$ cat config.mk
export PLATFORM = ihp-sg13g2
export DESIGN_NAME = mem_port_arbiter_flat
export DESIGN_NICKNAME = d
export VERILOG_FILES = /design/src/rtl/mem_port_arbiter_if.sv /design/src/rtl/mem_port_arbiter.sv /design/src/flat_wrapper.sv
export SDC_FILE = /design/constraint.sdc
export NUM_CORES = 1
export LEC_CHECK = 0
export BUFFER_PORTS_ARGS = -buffer_cell sg13g2_buf_2
export CORE_MARGIN = 24
export CORE_UTILIZATION = 40
export CTS_CLUSTER_DIAMETER = 150
export CTS_CLUSTER_SIZE = 5
export DETAILED_ROUTE_END_ITERATION = 10
export PLACE_DENSITY = 0.69
export SLEW_MARGIN = 20
export SYNTH_ARGS = -nofsm -noshare
export SYNTH_HDL_FRONTEND = slang
export SYNTH_SLANG_ARGS = --single-unit
$ cat constraint.sdc
create_clock -name i_clk -period 4.95 [get_ports i_clk]
set_clock_uncertainty 0.05 [all_clocks]
set_input_delay 0.7425 -clock i_clk [delete_from_list [all_inputs] [get_ports i_clk]]
set_output_delay 0.7425 -clock i_clk [all_outputs]
set_load 0.03 [all_outputs]
$ cat src/rtl/mem_port_arbiter_if.sv
// Bundle of the core-side IF/LS request ports and the memory-side bus of mem_port_arbiter.
// Latency: none (wires only).
// Backpressure: req is held by the requester until its ack pulse.
interface mem_port_arbiter_if #(
  parameter int AW = 8,
  parameter int DW = 32
);
  // instruction-fetch port
  logic          if_req;
  logic [AW-1:0] if_addr;
  logic          if_ack;
  logic [DW-1:0] if_rdata;
  // load/store port
  logic          ls_req;
  logic          ls_we;
  logic [3:0]    ls_be;
  logic [AW-1:0] ls_addr;
  logic [DW-1:0] ls_wdata;
  logic          ls_ack;
  logic [DW-1:0] ls_rdata;
  // memory side
  logic          mem_we;
  logic [AW-1:0] mem_addr;
  logic [DW-1:0] mem_wdata;
  logic [DW-1:0] mem_rdata;

  // core pipeline plus memory instance
  modport master (
    output if_req, if_addr, ls_req, ls_we, ls_be, ls_addr, ls_wdata, mem_rdata,
    input  if_ack, if_rdata, ls_ack, ls_rdata, mem_we, mem_addr, mem_wdata
  );

  // the arbiter
  modport slave (
    input  if_req, if_addr, ls_req, ls_we, ls_be, ls_addr, ls_wdata, mem_rdata,
    output if_ack, if_rdata, ls_ack, ls_rdata, mem_we, mem_addr, mem_wdata
  );
endinterface

$ cat src/rtl/mem_port_arbiter.sv
// Shares one 256x32 single-port memory between IF and LS; reads, full stores, byte-masked RMW stores.
// Latency: read / full / no-op store ack 2 cycles after req, RMW store 3 cycles; one access per requester per 3 cycles.
// Backpressure: req held until ack; MEM_ARB_ROUND_ROBIN_EN selects round-robin instead of LS-over-IF priority.
module mem_port_arbiter #(
  parameter int AW = 8,
  parameter int DW = 32
) (
  input  logic                i_clk,
  input  logic                i_rst,
  mem_port_arbiter_if.slave   io_bus,
  output logic                o_busy
);

  typedef enum logic [2:0] {
    S_IDLE   = 3'd0,
    S_IF_RD  = 3'd1,
    S_LS_RD  = 3'd2,
    S_RMW_RD = 3'd3,
    S_LS_WR  = 3'd4
  } state_t;

  state_t        r_state;
  logic          r_last_grant_ls;   // 0 = IF was granted last, 1 = LS
  logic [3:0]    r_be;
  logic [DW-1:0] r_wdata;
  logic          r_if_ack;
  logic          r_ls_ack;
  logic          r_mem_we;
  logic          r_busy;
  logic [AW-1:0] r_mem_addr;
  logic [DW-1:0] r_mem_wdata;
  logic [DW-1:0] r_if_rdata;
  logic [DW-1:0] r_ls_rdata;

  logic          w_if_elig;
  logic          w_ls_elig;
  logic          w_prefer_ls;
  logic          w_grant_ls;
  logic          w_grant_if;
  logic [DW-1:0] w_merged;

  // A port whose ack is high this cycle still shows req; it must not be re-granted.
  assign w_if_elig = io_bus.if_req & ~r_if_ack;
  assign w_ls_elig = io_bus.ls_req & ~r_ls_ack;

`ifdef MEM_ARB_ROUND_ROBIN_EN
  // On a tie, the port that did not win last time goes first.
  assign w_prefer_ls = ~r_last_grant_ls;
`else
  // Fixed LS priority; last_grant is tracked but does not influence the tie-break.
  assign w_prefer_ls = 1'b1 | r_last_grant_ls;
`endif

  assign w_grant_ls = w_ls_elig & (~w_if_elig | w_prefer_ls);
  assign w_grant_if = w_if_elig & ~w_grant_ls;

  // Byte merge of the latched store data over the current memory word.
  always_comb begin
    w_merged = io_bus.mem_rdata;
    for (int i = 0; i < 4; i++) begin
      if (r_be[i]) begin
        w_merged[8*i +: 8] = r_wdata[8*i +: 8];
      end
    end
  end

  // Access sequencer: arbitration, memory strobes and registered responses.
  always_ff @(posedge i_clk or posedge i_rst) begin
    if (i_rst) begin
      r_state         <= S_IDLE;
      r_last_grant_ls <= 1'b0;
      r_be            <= 4'h0;
      r_wdata         <= '0;
      r_if_ack        <= 1'b0;
      r_ls_ack        <= 1'b0;
      r_mem_we        <= 1'b0;
      r_busy          <= 1'b0;
      r_mem_addr      <= '0;
      r_mem_wdata     <= '0;
      r_if_rdata      <= '0;
      r_ls_rdata      <= '0;
    end else begin
      r_if_ack <= 1'b0;
      r_ls_ack <= 1'b0;
      case (r_state)
        S_IDLE: begin
          if (w_grant_ls) begin
            r_last_grant_ls <= 1'b1;
            r_mem_addr      <= io_bus.ls_addr;
            r_be            <= io_bus.ls_be;
            r_wdata         <= io_bus.ls_wdata;
            r_busy          <= 1'b1;
            if (!io_bus.ls_we) begin
              r_state <= S_LS_RD;
            end else if (io_bus.ls_be == 4'hF) begin
              r_state     <= S_LS_WR;
              r_mem_we    <= 1'b1;
              r_mem_wdata <= io_bus.ls_wdata;
            end else if (io_bus.ls_be == 4'h0) begin
              // Empty mask: walk through LS_WR without strobing so the ack timing matches a full store.
              r_state <= S_LS_WR;
            end else begin
              r_state <= S_RMW_RD;
            end
          end else if (w_grant_if) begin
            r_last_grant_ls <= 1'b0;
            r_mem_addr      <= io_bus.if_addr;
            r_busy          <= 1'b1;
            r_state         <= S_IF_RD;
          end
        end
        S_IF_RD: begin
          r_if_rdata <= io_bus.mem_rdata;
          r_if_ack   <= 1'b1;
          r_busy     <= 1'b0;
          r_state    <= S_IDLE;
        end
        S_LS_RD: begin
          r_ls_rdata <= io_bus.mem_rdata;
          r_ls_ack   <= 1'b1;
          r_busy     <= 1'b0;
          r_state    <= S_IDLE;
        end
        S_RMW_RD: begin
          r_mem_wdata <= w_merged;
          r_mem_we    <= 1'b1;
          r_state     <= S_LS_WR;
        end
        S_LS_WR: begin
          // The memory committed at the falling edge inside this cycle.
          r_mem_we <= 1'b0;
          r_ls_ack <= 1'b1;
          r_busy   <= 1'b0;
          r_state  <= S_IDLE;
        end
        default: begin
          r_mem_we <= 1'b0;
          r_busy   <= 1'b0;
          r_state  <= S_IDLE;
        end
      endcase
    end
  end

  assign io_bus.if_ack    = r_if_ack;
  assign io_bus.if_rdata  = r_if_rdata;
  assign io_bus.ls_ack    = r_ls_ack;
  assign io_bus.ls_rdata  = r_ls_rdata;
  assign io_bus.mem_we    = r_mem_we;
  assign io_bus.mem_addr  = r_mem_addr;
  assign io_bus.mem_wdata = r_mem_wdata;
  assign o_busy           = r_busy;

endmodule

$ cat src/flat_wrapper.sv
// flat-port wrapper written by rule: the top's interface ports become plain ports
module mem_port_arbiter_flat 
#(
  parameter int AW = 8,
  parameter int DW = 32
)
  (i_clk, i_rst, o_busy, io_bus_if_req, io_bus_if_addr, io_bus_ls_req, io_bus_ls_we, io_bus_ls_be, io_bus_ls_addr, io_bus_ls_wdata, io_bus_mem_rdata, io_bus_if_ack, io_bus_if_rdata, io_bus_ls_ack, io_bus_ls_rdata, io_bus_mem_we, io_bus_mem_addr, io_bus_mem_wdata);
  mem_port_arbiter_if #(.AW(AW), .DW(DW)) io_bus_i ();
  input  logic i_clk;
  input  logic i_rst;
  output logic o_busy;
  input wire logic [$bits(io_bus_i.if_req)-1:0] io_bus_if_req;
  input wire logic [$bits(io_bus_i.if_addr)-1:0] io_bus_if_addr;
  input wire logic [$bits(io_bus_i.ls_req)-1:0] io_bus_ls_req;
  input wire logic [$bits(io_bus_i.ls_we)-1:0] io_bus_ls_we;
  input wire logic [$bits(io_bus_i.ls_be)-1:0] io_bus_ls_be;
  input wire logic [$bits(io_bus_i.ls_addr)-1:0] io_bus_ls_addr;
  input wire logic [$bits(io_bus_i.ls_wdata)-1:0] io_bus_ls_wdata;
  input wire logic [$bits(io_bus_i.mem_rdata)-1:0] io_bus_mem_rdata;
  output wire logic [$bits(io_bus_i.if_ack)-1:0] io_bus_if_ack;
  output wire logic [$bits(io_bus_i.if_rdata)-1:0] io_bus_if_rdata;
  output wire logic [$bits(io_bus_i.ls_ack)-1:0] io_bus_ls_ack;
  output wire logic [$bits(io_bus_i.ls_rdata)-1:0] io_bus_ls_rdata;
  output wire logic [$bits(io_bus_i.mem_we)-1:0] io_bus_mem_we;
  output wire logic [$bits(io_bus_i.mem_addr)-1:0] io_bus_mem_addr;
  output wire logic [$bits(io_bus_i.mem_wdata)-1:0] io_bus_mem_wdata;
  assign io_bus_i.if_req = io_bus_if_req;
  assign io_bus_i.if_addr = io_bus_if_addr;
  assign io_bus_i.ls_req = io_bus_ls_req;
  assign io_bus_i.ls_we = io_bus_ls_we;
  assign io_bus_i.ls_be = io_bus_ls_be;
  assign io_bus_i.ls_addr = io_bus_ls_addr;
  assign io_bus_i.ls_wdata = io_bus_ls_wdata;
  assign io_bus_i.mem_rdata = io_bus_mem_rdata;
  assign io_bus_if_ack = io_bus_i.if_ack;
  assign io_bus_if_rdata = io_bus_i.if_rdata;
  assign io_bus_ls_ack = io_bus_i.ls_ack;
  assign io_bus_ls_rdata = io_bus_i.ls_rdata;
  assign io_bus_mem_we = io_bus_i.mem_we;
  assign io_bus_mem_addr = io_bus_i.mem_addr;
  assign io_bus_mem_wdata = io_bus_i.mem_wdata;
  mem_port_arbiter #(.AW(AW), .DW(DW)) u_core (.i_clk(i_clk), .i_rst(i_rst), .io_bus(io_bus_i), .o_busy(o_busy));
endmodule
==> Yosys cells after proc, flatten, opt, wreduce, memory -nomap -nowiden <==
Index checks and enable logic that the tools add are counted.
{ "word_totals": {"register_bits": 147} }
{ "op_classes": {"bitwise_logic": 8, "reduce_logical": 11, "mux": 25, "n_eq_ne": 9} }
{ "ops": {"columns": ["cell", "count"], "rows": [
  ["32-bit 2-to-1 mux", 3],
  ["32-bit one-hot mux with 2 select lines", 1],
  ["8-bit 2-to-1 mux", 6],
  ["3-bit 2-to-1 mux", 5],
  ["4-bit AND reduction", 2],
  ["1-bit 2-to-1 mux", 7],
  ["3-bit by 2-bit == test with 1-bit output (second input constant)", 2],
  ["3-bit one-hot mux with 2 select lines", 1],
  ["2-bit AND reduction", 3],
  ["1-bit inverter", 5],
  ["4-bit == test (second input constant)", 1],
  ["4-bit logical NOT", 1],
  ["2-bit by 1-bit != test with 1-bit output (second input constant)", 2],
  ["2-bit nonzero test", 2],
  ["2-bit OR reduction", 2],
  ["1-bit bitwise AND", 3],
  ["3-bit by 1-bit == test with 1-bit output (second input constant)", 1],
  ["3-bit == test (second input constant)", 1],
  ["3-bit logical NOT", 1],
  ["3-bit by 1-bit != test with 1-bit output (second input constant)", 1],
  ["1-bit one-hot mux with 3 select lines", 1],
  ["2-bit != test (second input constant)", 1],
  ["1-bit one-hot mux with 2 select lines", 1]
]} }

==> Depth between registers and ports, before layout <==
{ "depth": {"depth_word": 7, "ltp_mapped": 8} }

==> Worst setup path after synthesis <==
No wires, ideal clock.
{ "synth_timing": {"kind": "input to register", "startpoint": "input port io_bus_ls_be[3]", "endpoint": "register u_core.r_mem_wdata[10] (netlist: u_core.io_bus.mem_wdata[10])", "cell_stages": 7, "setup_ns": 0.122, "path_buffers": 3, "arrival_ns": 1.469, "path_slack_ns": 3.309, "required_time_ns": 4.778, "cell_sequence": "and4_1 and4_1 buf_8 or2_2 buf_8 buf_16 o21ai_1"} }
{ "synth_via": {"elab_chain_len": 3} }
{ "synth_lines": {"columns": ["element", "line", "text"], "rows": [
  ["start: declaration", "flat_wrapper.sv:16", "input wire logic [$bits(io_bus_i.ls_be)-1:0] io_bus_ls_be;"],
  ["4-bit == test", "mem_port_arbiter.sv:95", "end else if (io_bus.ls_be == 4'hF) begin"],
  ["2-bit by 1-bit != test with 1-bit output (no source line)", null, null],
  ["4-bit AND reduction (no source line)", null, null],
  ["end signal: assignment", "mem_port_arbiter.sv:98", "r_mem_wdata <= io_bus.ls_wdata;"],
  ["end signal: assignment", "mem_port_arbiter.sv:125", "r_mem_wdata <= w_merged;"],
  ["end: declaration", "mem_port_arbiter.sv:31", "logic [DW-1:0] r_mem_wdata;"]
]} }
No other way between the ends.
A chain may end at the register's enable or synchronous reset.

==> qor.txt <==
RSZ-0062 raised after global routing - false
CTS Root Cell - buf_8
slew margin rel. - 79.77%
Vias - 4407
Power Dens Cells - 386.2 nW/um2
total grt overflow - 0
Routed wire per std cell - 36.11 um
CP arrival - 1.92 ns
Max Buffers Root-to-Sink - 3
syn_area_per_cell - 25.14 um2
Setup Viol. Count Final - 0
Final Wtd Congestion - 0.5956
vias in the first global route - 4948
Via density - 5.988
Max Fclk - 559.1 MHz
syn_nets - 546
ratio of final minimum period to clock period - 36.14%
Warnings, synthesis - 1
layout cell share with drive strength beyond 1 - 33.70%
initial antenna violation count - 0
Max Slew Vio Count - 0
max-fanout violation count - 1
die area - 47300 um2
gr usage total - 7.435%
DRC violations left - 0
I/O pin cnt - 197
Synth top cells by count - 148 x mux2_1, 147 x dfrbpq_1, 36 x inv_1, 35 x o21ai_1, 32 x a22oi_1
peak supply drop - 0.005491 V
Synth area leaders - dfrbpq_1 63%, mux2_1 23%, a22oi_1 3.0%
Mapped Area - 11490 um2
number of max-cap violations - 0
fillers - 1524
largest net degree at the start of global routing - 17
# clock sinks - 147
crit path kind - in2async
post-DP HPWL - 21.09 mm
failing checks - max-fanout violations
Antenna diodes - 0
first-pass GRT wire length - 39.16 mm
TritonCTS buffer count - 49
Die Span Y - 217.5 um
cts hold-fix bufs - 0
Final ANT Viol Nets - 0
first-pass detailed-route iteration total - 4
sequential cell area fraction in the yosys report - 62.68%
LEAKAGE - 0.9574 uW
Syn Inst Count - 457
setup tns final - 0 ns
Syn-to-layout area delta - 28.39%
CTS tree - done
Seq. cell area - 7201 um2
core region area - 28180 um2
Min-Delay Path Class - reg2reg
nets - 814
Synth Flop Type - dfrbpq_1
worst-path maximum fanout - 8
DR iter-0 viols - 183
Resized Gates After CTS - 0
Min Clock Period, post-route - 1.789 ns
WL final - 26.58 mm
row count - 44
post-synthesis cell type count - 26
data required time at the worst endpoint - 5.08 ns
footprint of the multi-input gates - 3611 um2
count leader, synth - mux2_1
Least-Margin Pin Slew - 0.5072 ns
postcts setup bufs - 0
Power Total - 5698 uW
Skew-Pair Late Insertion Delay - 0.37 ns
H-tree depth - 5
Yosys top cell area share - 62.68%
final hold vios - 0
inserted tap cell count - 0
DIE WIDTH - 217.5 um
Worst-path clk slew - 0.02 ns
CP endpoint kind - async pin
number of synthesized register bits - 147
status - finished with violations
Setup crit start kind - input pin
I/O Buffers - 196
Initial Util - 40.77%
cell taking the most area after synthesis - dfrbpq_1
==> routing by layer <==
metal / GRT usage, % / up-vias / routed length (um)
Metal1: - / 2279 / -
Metal2: 17.80 / 2091 / 14120
Metal3: 12.31 / 37 / 12120
Metal4: 0.2218 / 0 / 333
Metal5: 0 / - / 0
==> per-stage QoR <==
step                      hold WS, ns  area [um2]  worst slack [ns]  std cells  utilization (%)
after detailed placement       0.2428       13180             2.768        674            46.76
after CTS                      0.2507       14750             3.128        736            52.35
after global routing           0.2705       14750             2.984        736            52.35
after floorplan                0.2492       11490             1.444        457                -
after global placement         0.2389       13180             2.838        674            46.76
final                          0.2465       14750             3.161        736            52.35
==> layout make-up <==
type                       instances  area share [%]
timing repair buffer             250           14.71
clock inverter                    13          0.4796
inverter                          36           1.328
multi-input combinational        241           24.47
clock buffer                      49           10.20
sequential                       147           48.81
==> logic make-up after synthesis <==
family	after synthesis	share of synthesized area, %
XOR/XNOR	1	0.1263
AND/OR/NAND/NOR	21	1.816
multiplexers	148	23.37
AO/OA/AOI/OAI	71	6.101
flip-flops	147	62.68
buffers and inverters	69	5.906
==> cells in the final DEF, fill, tap and decap left out, drive strengths merged <==
master	instances
nor2b	2
buf	299
o21ai	35
a21oi	4
nor4	1
or3	1
nand4	1
dfrbpq	147
and4	2
mux2	148
nand2b	1
or2	2
a22oi	32
xnor2	1
inv	49
nor3	3
nor2	5
nand3	1
nand2	2
==> state kept, by name, indices dropped and copies added (netlist names) <==
| name | count |
|---|---|
| u_core.r_wdata | 32 |
| u_core.io_bus.if_ack | 1 |
| u_core.r_be | 4 |
| u_core.io_bus.ls_ack | 1 |
| u_core.io_bus.if_rdata | 32 |
| u_core.io_bus.mem_addr | 8 |
| u_core.io_bus.mem_we | 1 |
| u_core.io_bus.ls_rdata | 32 |
| u_core.io_bus.mem_wdata | 32 |
| u_core.r_state | 3 |
| u_core.o_busy | 1 |
==> worst max-delay path, cell delays in order <==
cell   delay [ns]
buf_2        0.06
inv_1        0.10
buf_1        0.19
buf_1        0.19
buf_1        0.17
buf_1        0.21
buf_1        0.25
==> path summary, 6_finish.rpt <==
path / start / to / slack [ns] / depth (start not counted)
worst max-delay path: i_rst / u_core.io_bus.mem_wdata[20]$_DFFE_PP0P_ / 3.16 / 7
worst min-delay path: u_core.io_bus.mem_wdata[24]$_DFFE_PP0P_ / u_core.io_bus.mem_wdata[24]$_DFFE_PP0P_ / 0.25 / 2
worst max register to register: u_core.r_state[0]$_DFFE_PP0P_ / u_core.io_bus.if_rdata[22]$_DFFE_PP0P_ / 3.18 / 5
worst min register to register: u_core.io_bus.mem_wdata[24]$_DFFE_PP0P_ / u_core.io_bus.mem_wdata[24]$_DFFE_PP0P_ / 0.25 / 2
max in group i_clk: io_bus_ls_be[3] / u_core.io_bus.mem_wdata[7]$_DFFE_PP0P_ / 3.17 / 7
min in group asynchronous: i_rst / u_core.io_bus.if_rdata[8]$_DFFE_PP0P_ / 0.61 / 2
==> report_power, final <==
part | total (uW) | switching, uW | internal, uW
clock | 1390 | 424 | 965
combinational | 1660 | 889 | 774
sequential | 2650 | 214 | 2430
Power figures use the tool's default switching activity.
